## config.mk

```make
export PLATFORM = ihp-sg13g2
export DESIGN_NAME = pe_blend_unit_flat
export DESIGN_NICKNAME = d
export VERILOG_FILES = /design/src/rtl/pe_blend_pkg.sv /design/src/rtl/pe_blend_if.sv /design/src/rtl/pe_blend_channel.sv /design/src/rtl/pe_blend_unit.sv /design/src/flat_wrapper.sv
export SDC_FILE = /design/constraint.sdc
export NUM_CORES = 1
export LEC_CHECK = 0
export BUFFER_PORTS_ARGS = -buffer_cell sg13g2_buf_4
export CAP_MARGIN = 20
export CORE_MARGIN = 25
export CORE_UTILIZATION = 30
export DETAILED_ROUTE_END_ITERATION = 10
export GPL_TIMING_DRIVEN = 0
export SLEW_MARGIN = 5
export SYNTH_ARGS = -nofsm -noshare
export SYNTH_HDL_FRONTEND = slang
export SYNTH_SLANG_ARGS = --single-unit
```

## constraint.sdc

```tcl
create_clock -name clk -period 2.8 [get_ports clk]
set_input_delay 0.42 -clock clk [delete_from_list [all_inputs] [get_ports clk]]
set_output_delay 0.42 -clock clk [all_outputs]
set_load 0.005 [all_outputs]
```

## src/rtl/pe_blend_pkg.sv

```systemverilog
// Shared types and constants for the GBA colour special-effects stage.
// Coefficient clamp and target-bit lookup helpers live here so decode stays readable.
package pe_blend_pkg;

  localparam int CW     = 5;
  localparam int EVW    = 5;
  localparam int EV_MAX = 16;
  localparam int CH_MAX = 31;

  typedef enum logic [2:0] {
    L_BG0 = 3'd0,
    L_BG1 = 3'd1,
    L_BG2 = 3'd2,
    L_BG3 = 3'd3,
    L_OBJ = 3'd4,
    L_BD  = 3'd5
  } layer_t;

  typedef enum logic [1:0] {
    BM_NONE       = 2'd0,
    BM_ALPHA      = 2'd1,
    BM_BRIGHT_INC = 2'd2,
    BM_BRIGHT_DEC = 2'd3
  } blend_mode_t;

  typedef struct packed {
    logic [4:0] b;
    logic [4:0] g;
    logic [4:0] r;
  } rgb555_t;

  function automatic logic [EVW-1:0] ev_clamp(input logic [EVW-1:0] ev);
    return (ev > EVW'(EV_MAX)) ? EVW'(EV_MAX) : ev;
  endfunction

  // Layer codes 6/7 do not exist, so they never hit a target bit.
  function automatic logic is_target(input logic [5:0] mask, input logic [2:0] layer);
    logic [7:0] m;
    m = {2'b00, mask};
    return m[layer];
  endfunction

endpackage

```

## src/rtl/pe_blend_if.sv

```systemverilog
// Pixel-in / pixel-out bus of the blend stage, plus the per-pixel effect configuration.
// slave = blend unit view, master = priority-evaluation / line-buffer view.
interface pe_blend_if;
  import pe_blend_pkg::*;

  logic        in_valid;
  logic        in_ready;
  rgb555_t     top_color;
  layer_t      top_layer;
  logic        top_obj_semi;
  rgb555_t     bot_color;
  layer_t      bot_layer;
  logic        win_fx_en;
  logic [13:0] bldcnt;
  logic [12:0] bldalpha;
  logic [4:0]  bldy;
  logic        line_start;
  logic        out_valid;
  logic        out_ready;
  rgb555_t     out_color;

  modport slave (
    input  in_valid, top_color, top_layer, top_obj_semi, bot_color, bot_layer,
           win_fx_en, bldcnt, bldalpha, bldy, line_start, out_ready,
    output in_ready, out_valid, out_color
  );

  modport master (
    output in_valid, top_color, top_layer, top_obj_semi, bot_color, bot_layer,
           win_fx_en, bldcnt, bldalpha, bldy, line_start, out_ready,
    input  in_ready, out_valid, out_color
  );

endinterface

```

## src/rtl/pe_blend_channel.sv

```systemverilog
// One colour channel of the blend datapath: S2 products and S3 sum/saturate, both combinational;
// the pipeline registers between them sit in the top, so backpressure is handled there.
module pe_blend_channel
  import pe_blend_pkg::*;
#(
  parameter int CW  = 5,
  parameter int EVW = 5
) (
  input  blend_mode_t       s1_mode,
  input  logic [CW-1:0]     s1_top,
  input  logic [CW-1:0]     s1_bot,
  input  logic [EVW-1:0]    s1_eva,
  input  logic [EVW-1:0]    s1_evb,
  input  logic [EVW-1:0]    s1_evy,
  output logic [CW+EVW-1:0] s1_p1,
  output logic [CW+EVW-1:0] s1_p2,
  input  blend_mode_t       s2_mode,
  input  logic [CW-1:0]     s2_top,
  input  logic [CW+EVW-1:0] s2_p1,
  input  logic [CW+EVW-1:0] s2_p2,
  output logic [CW-1:0]     s2_res
);

  localparam int            PW   = CW + EVW;
  localparam int            SH   = $clog2(EV_MAX);
  localparam logic [CW-1:0] MAXV = CW'(CH_MAX);

  function automatic logic [PW-1:0] mul(input logic [CW-1:0] c, input logic [EVW-1:0] k);
    return PW'(c) * PW'(k);
  endfunction

  logic [PW:0]   sum;
  logic [PW:0]   sum_sh;
  logic [CW-1:0] p1_sh;

  always_comb begin
    s1_p1 = '0;
    s1_p2 = '0;
    case (s1_mode)
      BM_ALPHA: begin
        s1_p1 = mul(s1_top, s1_eva);
        s1_p2 = mul(s1_bot, s1_evb);
      end
      BM_BRIGHT_INC: s1_p1 = mul(MAXV - s1_top, s1_evy);
      BM_BRIGHT_DEC: s1_p1 = mul(s1_top, s1_evy);
      default: ;
    endcase
  end

  // Brightness terms are bounded by the headroom (or the value), so only alpha can saturate.
  always_comb begin
    sum    = {1'b0, s2_p1} + {1'b0, s2_p2};
    sum_sh = sum >> SH;
    p1_sh  = CW'(s2_p1 >> SH);
    s2_res = s2_top;
    case (s2_mode)
      BM_ALPHA:      s2_res = (sum_sh > (PW+1)'(MAXV)) ? MAXV : sum_sh[CW-1:0];
      BM_BRIGHT_INC: s2_res = s2_top + p1_sh;
      BM_BRIGHT_DEC: s2_res = s2_top - p1_sh;
      default: ;
    endcase
  end

endmodule

```

## src/rtl/pe_blend_unit.sv

```systemverilog
// GBA colour special effects (alpha, brighten, darken, semi-transparent OBJ); PE_BLEND_LINE_LATCH_EN latches config per line.
// Latency 3 cycles, 1 pixel/cycle; whole pipe stalls together while out_valid is held against out_ready low.
module pe_blend_unit
  import pe_blend_pkg::*;
#(
  parameter int CW  = 5,
  parameter int EVW = 5
) (
  input logic       clk,
  input logic       rst,
  pe_blend_if.slave bus
);

  logic        advance;
  logic [13:0] cnt_sel;
  logic [12:0] alpha_sel;
  logic [4:0]  y_sel;
  logic        unused_cfg;

`ifdef PE_BLEND_LINE_LATCH_EN
  logic [13:0] cnt_sh;
  logic [12:0] alpha_sh;
  logic [4:0]  y_sh;

  always_ff @(posedge clk) begin
    if (rst) begin
      cnt_sh   <= '0;
      alpha_sh <= '0;
      y_sh     <= '0;
    end else if (bus.line_start) begin
      cnt_sh   <= bus.bldcnt;
      alpha_sh <= bus.bldalpha;
      y_sh     <= bus.bldy;
    end
  end

  // A pixel arriving with line_start already belongs to the new line.
  assign cnt_sel    = bus.line_start ? bus.bldcnt   : cnt_sh;
  assign alpha_sel  = bus.line_start ? bus.bldalpha : alpha_sh;
  assign y_sel      = bus.line_start ? bus.bldy     : y_sh;
  assign unused_cfg = ^alpha_sel[7:5];
`else
  assign cnt_sel    = bus.bldcnt;
  assign alpha_sel  = bus.bldalpha;
  assign y_sel      = bus.bldy;
  assign unused_cfg = ^{alpha_sel[7:5], bus.line_start};
`endif

  logic [2:0]  tl;
  logic [2:0]  bl;
  logic        top_tgt;
  logic        bot_tgt;
  blend_mode_t cfg_mode;
  blend_mode_t mode_d;

  assign tl       = bus.top_layer;
  assign bl       = bus.bot_layer;
  assign top_tgt  = is_target(cnt_sel[5:0], tl);
  assign bot_tgt  = is_target(cnt_sel[13:8], bl);
  assign cfg_mode = blend_mode_t'(cnt_sel[7:6]);

  // Window disable beats everything; semi-transparent OBJ forces alpha regardless of mode.
  always_comb begin
    mode_d = BM_NONE;
    if (!bus.win_fx_en) begin
      mode_d = BM_NONE;
    end else if (bus.top_obj_semi && bot_tgt) begin
      mode_d = BM_ALPHA;
    end else if (top_tgt) begin
      case (cfg_mode)
        BM_ALPHA:      mode_d = bot_tgt ? BM_ALPHA : BM_NONE;
        BM_BRIGHT_INC: mode_d = BM_BRIGHT_INC;
        BM_BRIGHT_DEC: mode_d = BM_BRIGHT_DEC;
        default:       mode_d = BM_NONE;
      endcase
    end
  end

  logic               s1_vld;
  blend_mode_t        s1_mode;
  rgb555_t            s1_top;
  rgb555_t            s1_bot;
  logic [EVW-1:0]     s1_eva;
  logic [EVW-1:0]     s1_evb;
  logic [EVW-1:0]     s1_evy;
  logic               s2_vld;
  blend_mode_t        s2_mode;
  rgb555_t            s2_top;
  logic [CW+EVW-1:0]  s2_p1 [3];
  logic [CW+EVW-1:0]  s2_p2 [3];
  logic               s3_vld;
  rgb555_t            s3_color;
  logic [CW+EVW-1:0]  p1_c [3];
  logic [CW+EVW-1:0]  p2_c [3];
  logic [3*CW-1:0]    res_c;

  for (genvar ch = 0; ch < 3; ch++) begin : g_ch
    pe_blend_channel #(.CW(CW), .EVW(EVW)) u_ch (
      .s1_mode (s1_mode),
      .s1_top  (s1_top[ch*CW +: CW]),
      .s1_bot  (s1_bot[ch*CW +: CW]),
      .s1_eva  (s1_eva),
      .s1_evb  (s1_evb),
      .s1_evy  (s1_evy),
      .s1_p1   (p1_c[ch]),
      .s1_p2   (p2_c[ch]),
      .s2_mode (s2_mode),
      .s2_top  (s2_top[ch*CW +: CW]),
      .s2_p1   (s2_p1[ch]),
      .s2_p2   (s2_p2[ch]),
      .s2_res  (res_c[ch*CW +: CW])
    );
  end

  assign advance       = !s3_vld || bus.out_ready;
  assign bus.in_ready  = advance;
  assign bus.out_valid = s3_vld;
  assign bus.out_color = s3_color;

  always_ff @(posedge clk) begin
    if (rst) begin
      s1_vld   <= 1'b0;
      s1_mode  <= BM_NONE;
      s1_top   <= '0;
      s1_bot   <= '0;
      s1_eva   <= '0;
      s1_evb   <= '0;
      s1_evy   <= '0;
      s2_vld   <= 1'b0;
      s2_mode  <= BM_NONE;
      s2_top   <= '0;
      for (int i = 0; i < 3; i++) begin
        s2_p1[i] <= '0;
        s2_p2[i] <= '0;
      end
      s3_vld   <= 1'b0;
      s3_color <= '0;
    end else if (advance) begin
      s1_vld <= bus.in_valid;
      if (bus.in_valid) begin
        s1_mode <= mode_d;
        s1_top  <= bus.top_color;
        s1_bot  <= bus.bot_color;
        s1_eva  <= ev_clamp(alpha_sel[4:0]);
        s1_evb  <= ev_clamp(alpha_sel[12:8]);
        s1_evy  <= ev_clamp(y_sel);
      end
      s2_vld <= s1_vld;
      if (s1_vld) begin
        s2_mode <= s1_mode;
        s2_top  <= s1_top;
        s2_p1   <= p1_c;
        s2_p2   <= p2_c;
      end
      s3_vld <= s2_vld;
      if (s2_vld) begin
        s3_color <= res_c;
      end
    end
  end

endmodule

```

## src/flat_wrapper.sv

```systemverilog
// flat-port wrapper written by rule: the top's interface ports become plain ports
module pe_blend_unit_flat import pe_blend_pkg::*;
#(
  parameter int CW  = 5,
  parameter int EVW = 5
)
  (clk, rst, bus_in_valid, bus_top_color, bus_top_layer, bus_top_obj_semi, bus_bot_color, bus_bot_layer, bus_win_fx_en, bus_bldcnt, bus_bldalpha, bus_bldy, bus_line_start, bus_out_ready, bus_in_ready, bus_out_valid, bus_out_color);
  pe_blend_if bus_i ();
  input logic clk;
  input logic rst;
  input wire logic [$bits(bus_i.in_valid)-1:0] bus_in_valid;
  input wire logic [$bits(bus_i.top_color)-1:0] bus_top_color;
  input wire logic [$bits(bus_i.top_layer)-1:0] bus_top_layer;
  input wire logic [$bits(bus_i.top_obj_semi)-1:0] bus_top_obj_semi;
  input wire logic [$bits(bus_i.bot_color)-1:0] bus_bot_color;
  input wire logic [$bits(bus_i.bot_layer)-1:0] bus_bot_layer;
  input wire logic [$bits(bus_i.win_fx_en)-1:0] bus_win_fx_en;
  input wire logic [$bits(bus_i.bldcnt)-1:0] bus_bldcnt;
  input wire logic [$bits(bus_i.bldalpha)-1:0] bus_bldalpha;
  input wire logic [$bits(bus_i.bldy)-1:0] bus_bldy;
  input wire logic [$bits(bus_i.line_start)-1:0] bus_line_start;
  input wire logic [$bits(bus_i.out_ready)-1:0] bus_out_ready;
  output wire logic [$bits(bus_i.in_ready)-1:0] bus_in_ready;
  output wire logic [$bits(bus_i.out_valid)-1:0] bus_out_valid;
  output wire logic [$bits(bus_i.out_color)-1:0] bus_out_color;
  assign bus_i.in_valid = bus_in_valid;
  assign bus_i.top_color = bus_top_color;
  assign bus_i.top_layer = bus_top_layer;
  assign bus_i.top_obj_semi = bus_top_obj_semi;
  assign bus_i.bot_color = bus_bot_color;
  assign bus_i.bot_layer = bus_bot_layer;
  assign bus_i.win_fx_en = bus_win_fx_en;
  assign bus_i.bldcnt = bus_bldcnt;
  assign bus_i.bldalpha = bus_bldalpha;
  assign bus_i.bldy = bus_bldy;
  assign bus_i.line_start = bus_line_start;
  assign bus_i.out_ready = bus_out_ready;
  assign bus_in_ready = bus_i.in_ready;
  assign bus_out_valid = bus_i.out_valid;
  assign bus_out_color = bus_i.out_color;
  pe_blend_unit #(.CW(CW), .EVW(EVW)) u_core (.clk(clk), .rst(rst), .bus(bus_i));
endmodule
```

==> summary.md, run 1 <==
| Metric | Value |
|---|---|
| CP peak stage delay | 250 ps |
| Sequential Area | 6960 µm² |
| Status | finished, violations left |
| Layout cell share with drive strength beyond 1 | 10.2% |
| Peak VDD IR | 21.2 mV |
| Synth Instances | 3,362 |
| Sequential cell area fraction in the yosys report | 18.0% |
| Top cell type by total area after synthesis | dfrbpq_1 |
| Ys flop type | dfrbpq_1 |
| Core area | 127,000 µm² |
| Synth Cell Area | 38,600 µm² |
| Fin cells | 3,893 |
| Root Buffer | buf_16 |
| Clock transition at path regs | 20 ps |
| Slowest stage cell, crit path | nor4_1 |
| Largest net degree at the start of global routing | 17 |
| Worst path required time | 2990 ps |
| P per Cell Area | 175 nW/µm² |
| Critical Path Most Common Cell | buf_2 |
| Clk_skew | 26.9 ps |
| Die Y | 409 µm |
| Tot Pwr | 7930 µW |
| Number of antenna violations at the first check in global routing | 0 |
| Post-synth cell types | 39 |
| Die footprint | 167,000 µm² |
| Number of I/O pins | 92 |
| N_diodes | 0 |
| Area delta synth->final | 17.4% |
| Placed standard-cell area | 42,400 µm² |
| Critical path arrival | 2970 ps |
| Max Cap Viol | 0 |
| Clock Latency Late Sink | 320 ps |
| Vias/cell | 6.87 |
| Die W | 409 µm |
| Max-fanout violation count | 1 |
| Worst slew pin tran | 565 ps |
| TritonCTS Buffers | 49 |
| FF+latch count, synth | 142 |
| Crit path depth | 17 |
| Multi-input gate area | 27,600 µm² |
| Worst r2r src | u_core.s1_top[13] |
| Crit path to | u_core.s2_p1[9] |
| Failing checks | fanout limit |
| Routed WL | 136,000 µm |
| Worst slew margin | 77.5% |
| Cell area after layout | 45,300 µm² |
| Fin. Hold Viols | 0 |
| Starting Density | 30.3% |
| Post-synth top cells | nand2_1, a21oi_1, o21ai_1 |
| DP HPWL | 112,000 µm |
| First-pass GRT wire length | 193,000 µm |
| WP buf/inv | 8 |
| Fmax | 360 MHz |
| R2R cell count | 17 |
| Final nets | 3,956 |
| Crit path from | u_core.s1_top[13] |
| R2r endpoint | u_core.s2_p1[9] |
| Crit-path cells | buf_2 -> buf_2 -> buf_2 -> buf_2 -> buf_1 -> buf_2 -> buf_2 -> nand3_1 -> o21ai_1 -> a22oi_1 -> o21ai_1 -> buf_1 -> xnor2_1 -> nor4_1 -> a221oi_1 -> nand2b_1 -> a21oi_1 |
| Final number of setup-violating endpoints | 0 |
| Reg2reg setup slack | 30 ps |
| Top-count cell post-synth | nand2_1 |
| CP startpoint kind | register |
| Setup ws final | 25.1 ps |
| Max-slew violation count | 0 |
| Row Count | 94 |
| Drt wl/cell | 34.8 µm |
| Routed Antenna Nets | 0 |
| H-tree level count | 5 |
| Ranking of synthesized cells by area | dfrbpq_1, nand2_1, xnor2_1 |
| CTS Hold Bufs | 0 |
| Yosys top cell area share | 18.0% |
| Iter 0 DRT Violations | 2,703 |
| Drt pass-1 iters | 5 |
| All-Layer GR Usage | 10.3% |
| Clock Sink Count | 142 |
| Crit path max-delay family | buffers and inverters |
| # DRC | 0 |
| TritonCTS clock tree | built |
| Crit-path max FO | 8 |
| Leak pwr | 5.31 µW |
| Dpl cells | 3,805 |
| Fill count | 8,518 |
| CP Capture Type | register |
| Via count of the routed design | 26,756 |
| Min-Delay Path Class | input port to register |
| Clock Tree Buf Depth | 3 |
| Placer's final routability congestion estimate | 0.550 |
| Avg Cell Area, Syn | 11.5 µm² |
| WS Path Type | register to register |
| Input/output buffers | 83 |
| Final min period | 2770 ps |
| Setup WS pre-CTS | -579 ps |
| Grt ovf | 0 |
| Tap cell count | 0 |
| Fin crit share | 99.1% |
| Vias in the first global route | 25,225 |
| Yosys synthesis warning count | 1 |
| Hold depth | 3 |
==> stage by stage <==
| stage | setup TNS [ps] | utilization, % | hold WS [ps] |
|---|---|---|---|
| floorplan | 0 | - | 286 |
| global placement | 0 | 32.1 | 299 |
| detailed placement | -9290 | 33.3 | 302 |
| CTS | 0 | 35.3 | 239 |
| global route | -9.74 | 35.6 | 217 |
| finish | 0 | 35.6 | 289 |
==> worst register-to-register path, stage delays in order (launching register included) <==
cell	delay, ps
dfrbpq_1	170
buf_2	130
buf_2	140
buf_2	170
buf_2	150
buf_1	200
buf_2	180
buf_2	180
nand3_1	110
o21ai_1	50
a22oi_1	80
o21ai_1	200
buf_1	170
xnor2_1	170
nor4_1	250
a221oi_1	140
nand2b_1	110
a21oi_1	80
==> routing by layer <==
metal	global-route usage [%]	share of wire (%)	routed length, µm
Metal2	23.0	42	56800
Metal3	17.0	45	61100
Metal4	1.70	12	16200
Metal5	0.249	1.0	1390
==> sequential cells by signal, indices dropped and copies added (netlist names), 2 cells and up <==
| register | cells |
|---|---|
| u_core.s1_mode | 2 |
| u_core.s1_eva | 5 |
| u_core.s1_top | 15 |
| u_core.s2_top | 15 |
| u_core.s1_evy | 5 |
| u_core.bus.out_color | 15 |
| u_core.s1_evb | 5 |
| u_core.s1_bot | 15 |
| u_core.s2_mode | 2 |
| u_core.s2_p1 | 30 |
| u_core.s2_p2 | 30 |
==> cells in the final DEF (no fill, tap or decap), types with 86 or more instances in the layout <==
master and n:
dfrbpq_1 142, buf_1 404, and2_1 86, a21oi_1 316, nand3_1 109, nor3_1 91, xor2_1 105, buf_4 142
tiehi 142, nand2_1 476, xnor2_1 234, buf_2 135, a22oi_1 107, o21ai_1 315, inv_1 111, nor2_1 241
==> logic make-up after synthesis <==
| kind of cell | Yosys count | synth area share [%] |
|---|---|---|
| xor+xnor | 339 | 12.7 |
| compound gates | 894 | 23.3 |
| buf+inv | 484 | 10.8 |
| mux | 46 | 2.32 |
| simple gates | 1456 | 32.8 |
| flops | 142 | 18.0 |
| other cells | 1 | 0.0188 |
==> report_power, final <==
| part | switching, µW | total [µW] | internal (µW) |
|---|---|---|---|
| Combinational | 967 | 1530 | 564 |
| Clock | 982 | 3530 | 2550 |
| Sequential | 24.8 | 2860 | 2840 |
| Total | 1970 | 7930 | 5950 |
==> worst min path at each step <==
stage                     start          endpoint
2_1_floorplan  u_core.s2_p2[12]  u_core.s2_p2[12]
3_5_place_dp      u_core.s2_vld     u_core.s2_vld
6_report       bus_top_color[6]  u_core.s1_top[6]
4_1_cts        bus_bot_color[9]  u_core.s1_bot[9]
3_3_place_gp    u_core.s2_p2[2]   u_core.s2_p2[2]
5_1_grt        bus_bot_color[9]  u_core.s1_bot[9]
==> cell type report <==
type / count / area share, %
Tie cell: 142 / 2.27
Sequential cell: 142 / 15.4
Clock inverter: 14 / 0.168
Multi-Input combinational cell: 2735 / 60.9
Inverter: 103 / 1.26
Clock buffer: 49 / 4.90
Buffer: 381 / 8.00
Timing Repair Buffer: 327 / 7.13
==> timing repair <==
| action | in CTS | in global routing |
|---|---|---|
| pin swaps | 12 | 23 |
| gates resized for setup | 59 | 62 |
| setup buffers | 8 | 17 |
| endpoints found under the setup margin | 25 | 33 |
Power figures use the tool's default switching activity.
==> run 2: changes to the inputs <==
- BUFFER_PORTS_ARGS: -buffer_cell sg13g2_buf_4 -> unset
- DONT_BUFFER_PORTS: unset -> 1
- clock period: 2.8 -> 3.35 ns (I/O delays scaled with it)
==> summary.md, run 2 (synthesized netlist as in run 1, its figures left out) <==
| Metric | Value |
|---|---|
| Net Sw Power | 1640 µW (-17%) |
| All-Layer GR Usage | 10.2% (-0.088 points) |
| Fmax | 303 MHz (-16%) |
| Max-fanout violation count | 1 (unchanged) |
| Most common cell after layout, fill and taps aside | nand2_1 |
| Routed Antenna Nets | 0 (unchanged) |
| Final min period | 3300 ps (+522 ps) |
| Largest net degree at the start of global routing | 17 (unchanged) |
| Metal3 Use GR | 17.0% (-0.028 points) |
| Vias/cell | 6.99 (+1.7%) |
| Number of antenna violations at the first check in global routing | 2 (+2) |
| Routed WL | 134,000 µm (-0.98%) |
| Sequential power share | 36.5% (+0.4 points) |
| Clk network pwr share | 45.2% (+0.6 points) |
| Clock Sink Count | 142 (unchanged) |
| Starting Density | 30.3% (unchanged) |
| Min-Delay Path Class | input port to register |
| Input/output buffers | 0 (-100%) |
| CP peak stage delay | 290 ps (+40 ps) |
| Regs by FF count | u_core.s2_p1: 30 flops, u_core.s2_p2: 30 flops |
| Crit path to | u_core.s2_p1[19] |
| WS Path Type | register to register |
| Final nets | 3,852 (-2.6%) |
| WP buf/inv | 9 (+1) |
| Clock Tree Buf Depth | 3 (unchanged) |
| CTS Hold Bufs | 0 (unchanged) |
| Layout cell share with drive strength beyond 1 | 5.99% (-4.2 points) |
| Status | finished, violations left |
| Reg2reg setup slack | 50 ps (+30 ps) |
| Root Buffer | buf_16 |
| Crit path from | u_core.s1_evy[3] |
| Die footprint | 167,000 µm² (unchanged) |
| Crit-path max FO | 8 (unchanged) |
| Failing checks | fanout limit |
| Most frequent cells in the layout | nand2_1, buf_1, a21oi_1 |
| Die W | 409 µm (unchanged) |
| Peak VDD IR | 8.59 mV (-59%) |
| TritonCTS Buffers | 49 (unchanged) |
| Clock Latency Late Sink | 310 ps (about the same) |
| R2r endpoint | u_core.s2_p1[19] |
| Crit path depth | 18 (+1) |
| H-tree level count | 5 (unchanged) |
| Clock transition at path regs | 20 ps (about the same) |
| Area delta synth->final | 13.0% |
| CP Capture Type | register |
| Cell area after layout | 43,600 µm² (-3.8%) |
| Combinational power share | 18.3% (-1.0 points) |
| Tot Pwr | 6560 µW (-17%) |
| Grt peak-use layer | Metal2 |
| Drt pass-1 iters | 7 (+2) |
| Via count of the routed design | 26,481 (-1.0%) |
| CP startpoint kind | register |
| RSZ-0062 raised after global routing | false |
| Fin. Hold Viols | 0 (unchanged) |
| Grt ovf | 0 (unchanged) |
| P per Cell Area | 150 nW/µm² (-14%) |
| Util after Layout | 34.3% (-1.3 points) |
| Startpoint of the worst hold path | bus_bot_color[10] |
| Worst slew margin | 77.0% (-0.41 points) |
| Max Cap Viol | 0 (unchanged) |
| GR Util Metal2 | 22.4% (-0.65 points) |
| Worst path required time | 3520 ps (+530 ps) |
| Max-slew violation count | 0 (unchanged) |
| Number of I/O pins | 92 (unchanged) |
| Critical Path Most Common Cell | buf_1 |
| DP HPWL | 112,000 µm (-0.58%) |
| Worst slew pin tran | 575 ps (+10.3 ps) |
| Placed standard-cell area | 41,200 µm² (-2.8%) |
| Crit-path cells | buf_8 -> buf_8 -> buf_1 -> buf_4 -> buf_1 -> inv_1 -> buf_1 -> buf_1 -> a221oi_1 -> and3_1 -> buf_1 -> nand2b_1 -> nor3_1 -> o21ai_1 -> and2_1 -> a22oi_1 -> a21oi_1 -> a21oi_1 |
| # DRC | 0 (unchanged) |
| TritonCTS clock tree | built |
| Tap cell count | 0 (unchanged) |
| Row Count | 94 (unchanged) |
| Slowest stage cell, crit path | nor3_1 |
| Vias in the first global route | 24,878 (-1.4%) |
| Crit path max-delay family | buffers and inverters |
| Die Y | 409 µm (unchanged) |
| Critical path arrival | 3460 ps (+490 ps) |
| R2R cell count | 18 (+1) |
| Leak pwr | 5.37 µW (+1.1%) |
| Core area | 127,000 µm² (unchanged) |
| Fin crit share | 98.4% (-0.68 points) |
| GR Layer Usage Metal4 | 1.84% (+0.14 points) |
| Clk_skew | 10.3 ps (-16.6 ps) |
| Placer's final routability congestion estimate | 0.543 (-1.4%) |
| First-pass GRT wire length | 191,000 µm (-1.1%) |
| Worst r2r src | u_core.s1_evy[3] |
| Pint | 4920 µW (-17%) |
| Switching share of power | 25.0% (+0.076 points) |
| Final number of setup-violating endpoints | 0 (unchanged) |
| TNS Setup | 0 ps (unchanged) |
| Iter 0 DRT Violations | 2,405 (-11%) |
| Drt wl/cell | 35.4 µm (+1.7%) |
-- run 2: how the worst min path moves through the flow --
stage / endpoint / slack [ps] / cells after the start
global placement: u_core.s2_vld / 300 / 2
detailed placement: u_core.s1_vld / 310 / 2
floorplan: u_core.s2_p2[12] / 290 / 2
finish: u_core.s1_bot[10] / 310 / 2
CTS: u_core.s1_bot[10] / 250 / 2
global route: u_core.s1_bot[9] / 260 / 2
-- run 2: power groups by stage --
stage / Sequential (µW) / Clock [µW] / Combinational, µW
after floorplan: 2400 / 0 / 777
after global placement: 2410 / 0 / 1070
after detailed placement: 2410 / 0 / 1160
after CTS: 2400 / 2970 / 1160
after global routing: 2400 / 3070 / 1290
final: 2390 / 2960 / 1200
-- run 2: cell type report --
| cell class | instances | area [µm²] |
|---|---|---|
| plain buffers | 381 | 3590 |
| fillers | 8700 | 83600 |
| tie cells | 142 | 1030 |
| diodes | 1 | 5.44 |
| repair buffers | 223 | 1640 |
| clock buffers | 49 | 2220 |
| inverters | 103 | 568 |
| multi-input cells | 2735 | 27500 |
| clock inverters | 14 | 76.2 |
| flip-flops and latches | 142 | 6960 |
-- run 2: layer usage --
metal	routed length [µm]	up-vias
Metal5	2130	-
Metal1	-	12346
Metal4	15800	134
Metal2	55600	12296
Metal3	60800	1705
-- run 2: timing repair --
action,CTS,global route
pin swaps,0,3
endpoints found under the setup margin,1,15
setup buffers,0,4
gates resized for setup,2,10
-- run 2: through the flow --
stage | cells | hold WS [ps] | setup WS (ps)
3_3_place_gp | 3503 | 299 | 674
2_1_floorplan | 3503 | 286 | 1460
4_1_cts | 3785 | 251 | 27.9
3_5_place_dp | 3722 | 306 | -105
5_1_grt | 3790 | 256 | 10.5
6_report | 3790 | 306 | 52.8
==> run 3: changes to the inputs <==
- ABC_AREA: unset -> 1
- CTS_CLUSTER_SIZE: unset -> 6
==> summary.md, run 3 <==
| Metric | Value |
|---|---|
| FF+latch count, synth | 142 (unchanged) |
| Tap cell count | 0 (unchanged) |
| All-Layer GR Usage | 8.12% (-2.1 points) |
| Final min period | 3130 ps (-169 ps) |
| Fmax | 320 MHz (+5.4%) |
| Hold Worst Slack | 307 ps (+0.868 ps) |
| Vias/cell | 5.92 (-15%) |
| Combinational power share | 16.2% (-2.1 points) |
| Status | finished, violations left |
| WP buf/inv | 7 (-2) |
| Top cell type by total area after synthesis | dfrbpq_1 |
| Drt wl/cell | 28.4 µm (-20%) |
| Crit-path max FO | 8 (unchanged) |
| Most common cell after layout, fill and taps aside | nand2_1 |
| Pint | 4910 µW (about the same) |
| Worst slew pin tran | 451 ps (-124 ps) |
| Input/output buffers | 0 (unchanged) |
| Clk network pwr share | 45.9% (+0.7 points) |
| CP Capture Type | register |
| Clock Sink Count | 142 (unchanged) |
| Via count of the routed design | 19,376 (-27%) |
| Critical path arrival | 3300 ps (-160 ps) |
| Die Y | 382 µm (-6.4%) |
| TritonCTS Buffers | 49 (unchanged) |
| Post-synth cell types | 38 (-2.6%) |
| Slowest stage cell, crit path | buf_1 |
| Clock transition at path regs | 20 ps (about the same) |
| Avg Cell Area, Syn | 11.1 µm² (-2.9%) |
| Routed WL | 93,000 µm (-31%) |
| RSZ-0062 raised after global routing | false |
| Cell area after layout | 37,200 µm² (-15%) |
| Sequential power share | 37.9% (+1.4 points) |
| Layout cell share with drive strength beyond 1 | 10.8% (+4.8 points) |
| Worst slew margin | 82.0% (+4.9 points) |
| Final number of setup-violating endpoints | 0 (unchanged) |
| Ranking of synthesized cells by area | dfrbpq_1, nand2_1, xnor2_1 |
| Worst path required time | 3520 ps (about the same) |
| Most frequent cells in the layout | nand2_1, inv_1, nor2_1 |
| Leak pwr | 4.64 µW (-14%) |
| DP HPWL | 78,700 µm (-29%) |
| WS Path Type | register to register |
| Root Buffer | buf_16 |
| Ys flop type | dfrbpq_1 |
| TNS Setup | 0 ps (unchanged) |
| Crit path depth | 21 (+3) |
| Number of antenna violations at the first check in global routing | 2 (unchanged) |
| Iter 0 DRT Violations | 1,231 (-49%) |
| Gates resized, CTS repair | 0 (-2) |
| CTS Hold Bufs | 0 (unchanged) |
| Yosys synthesis warning count | 1 (unchanged) |
| Hold depth | 2 (unchanged) |
| Grt ovf | 0 (unchanged) |
| Die footprint | 146,000 µm² (-12%) |
| Placer's final routability congestion estimate | 0.507 (-6.6%) |
| Dpl cells | 3,211 (-14%) |
| Clock Latency Late Sink | 310 ps (about the same) |
| Clk_skew | 19.4 ps (+9.11 ps) |
| Switching share of power | 23.4% (-1.6 points) |
| Crit path max-delay family | buffers and inverters |
| Setup Buffers After CTS | 0 (unchanged) |
| Net Sw Power | 1500 µW (-8.2%) |
| Max-fanout violation count | 1 (unchanged) |
| Top-count cell post-synth | nand2_1 |
| First-pass GRT wire length | 135,000 µm (-29%) |
| Vias in the first global route | 18,400 (-26%) |
| TritonCTS clock tree | built |
| Max Cap Viol | 0 (unchanged) |
| Failing checks | fanout limit |
| Peak VDD IR | 4.96 mV (-42%) |
| Clock Tree Buf Depth | 3 (unchanged) |
| Placed standard-cell area | 34,900 µm² (-15%) |
| Simple-gate share of the synthesized area | 37.7% (+4.9 points) |
| Sequential cell area fraction in the yosys report | 21.0% (+3.0 points) |
| H-tree level count | 5 (unchanged) |
| Synth Instances | 2,975 (-12%) |
| Number of I/O pins | 92 (unchanged) |
| # DRC | 0 (unchanged) |
| Post-synth top cells | nand2_1, inv_1, nor2_1 |
| Routed Antenna Nets | 0 (unchanged) |
| Yosys top cell area share | 21.0% (+3.0 points) |
| Row Count | 87 (-7.4%) |
| Fin crit share | 93.4% (-5.0 points) |
| CP peak stage delay | 310 ps (+20 ps) |
| Area delta synth->final | 12.1% |
| N_diodes | 0 (-1) |
| Compound-cell area share of the yosys netlist | 14.7% (-8.6 points) |
| R2R cell count | 21 (+3) |
| Synth Cell Area | 33,200 µm² (-14%) |
| CP startpoint kind | register |
| Largest family of logic cells by synthesized area | simple AND/OR/NAND/NOR gates |
| Xor/xnor share of the synthesized area | 13.1% (+0.34 points) |
| Tot Pwr | 6420 µW (-2.1%) |
| Fin cells | 3,274 (-14%) |
| Crit-path cells | buf_16 -> buf_1 -> buf_16 -> buf_1 -> buf_4 -> buf_1 -> nand2_1 -> xnor2_1 -> xor2_1 -> xor2_1 -> nor2_1 -> nor2_1 -> inv_1 -> nor2_1 -> nand3_1 -> nand2_2 -> nand2_2 -> nand3_1 -> nand2_2 -> nor2_2 -> nor2b_2 |
| Final nets | 3,337 (-13%) |
| Core area | 109,000 µm² (-14%) |
| Max-slew violation count | 0 (unchanged) |
| Min-Delay Path Class | register to register |
| Die W | 382 µm (-6.4%) |
| P per Cell Area | 173 nW/µm² (+15%) |
| Regs by FF count | u_core.s2_p1: 30 flops, u_core.s2_p2: 30 flops |
| Mux cell area share after synthesis | 0% (-2.3 points) |
| Drt pass-1 iters | 5 (-2) |
| Largest net degree at the start of global routing | 17 (unchanged) |
| Starting Density | 30.4% (+0.062 points) |
| Fin. Hold Viols | 0 (unchanged) |
run 3: cell type report:
type	instances	area, µm²
Fill cell	7423	71900
Multi-Input combinational cell	2296	21700
Sequential cell	142	6960
Buffer	176	2390
Clock buffer	49	2220
Inverter	360	2080
Tie cell	142	1030
Timing Repair Buffer	95	689
Clock inverter	14	76.2
run 3: kinds of logic (layout without fill, tap and decap cells):
kind of cell,after synthesis,after routing
AOI/OAI and AO/OA,512,512
xor gates and xnor gates,299,299
buffers and inverters,536,694
DFF,142,142
other,1,142
and+or+nand+nor,1485,1485
run 3: path summary, 6_finish.rpt:
kind                    startpoint               to  slack [ps]
hold reg to reg      u_core.s1_vld    u_core.s1_vld         310
setup reg to reg  u_core.s1_evy[4]  u_core.s2_p1[8]         220
hold / removal       u_core.s1_vld    u_core.s1_vld         310
setup / recovery  u_core.s1_evy[4]  u_core.s2_p1[8]         220
run 3: per-layer routing:
layer | GRT usage [%] | wire length, µm | vias up
Metal1 | - | - | 9935
Metal2 | 18.0 | 42100 | 8738
Metal3 | 14.4 | 44500 | 681
Metal4 | 0.489 | 6190 | 22
Metal5 | 0 | 207 | -
run 3: worst register-to-register path: stages, from the launching register on:
cell      delay, ps
dfrbpq_1        210
buf_16           90
buf_1           310
buf_16          170
buf_1           270
buf_4           230
buf_1           290
nand2_1         130
xnor2_1         130
xor2_1          170
xor2_1          150
nor2_1           70
nor2_1          100
inv_1            90
nor2_1           70
nand3_1         120
nand2_2          50
nand2_2          40
nand3_1          60
nand2_2          70
nor2_2          120
nor2b_2          50
run 3: metrics by stage:
step,setup WS [ps],util [%]
floorplan,1470,-
global placement,908,31.3
detailed placement,243,32.0
CTS,251,34.1
global route,17.6,34.1
finish,222,34.1
run 3: power groups by stage:
stage,sequential (µW),combinational [µW],clock [µW]
2_1_floorplan,2430,748,0
3_3_place_gp,2450,959,0
3_5_place_dp,2450,1020,0
4_1_cts,2430,1020,2950
5_1_grt,2440,1130,3050
6_report,2430,1040,2950
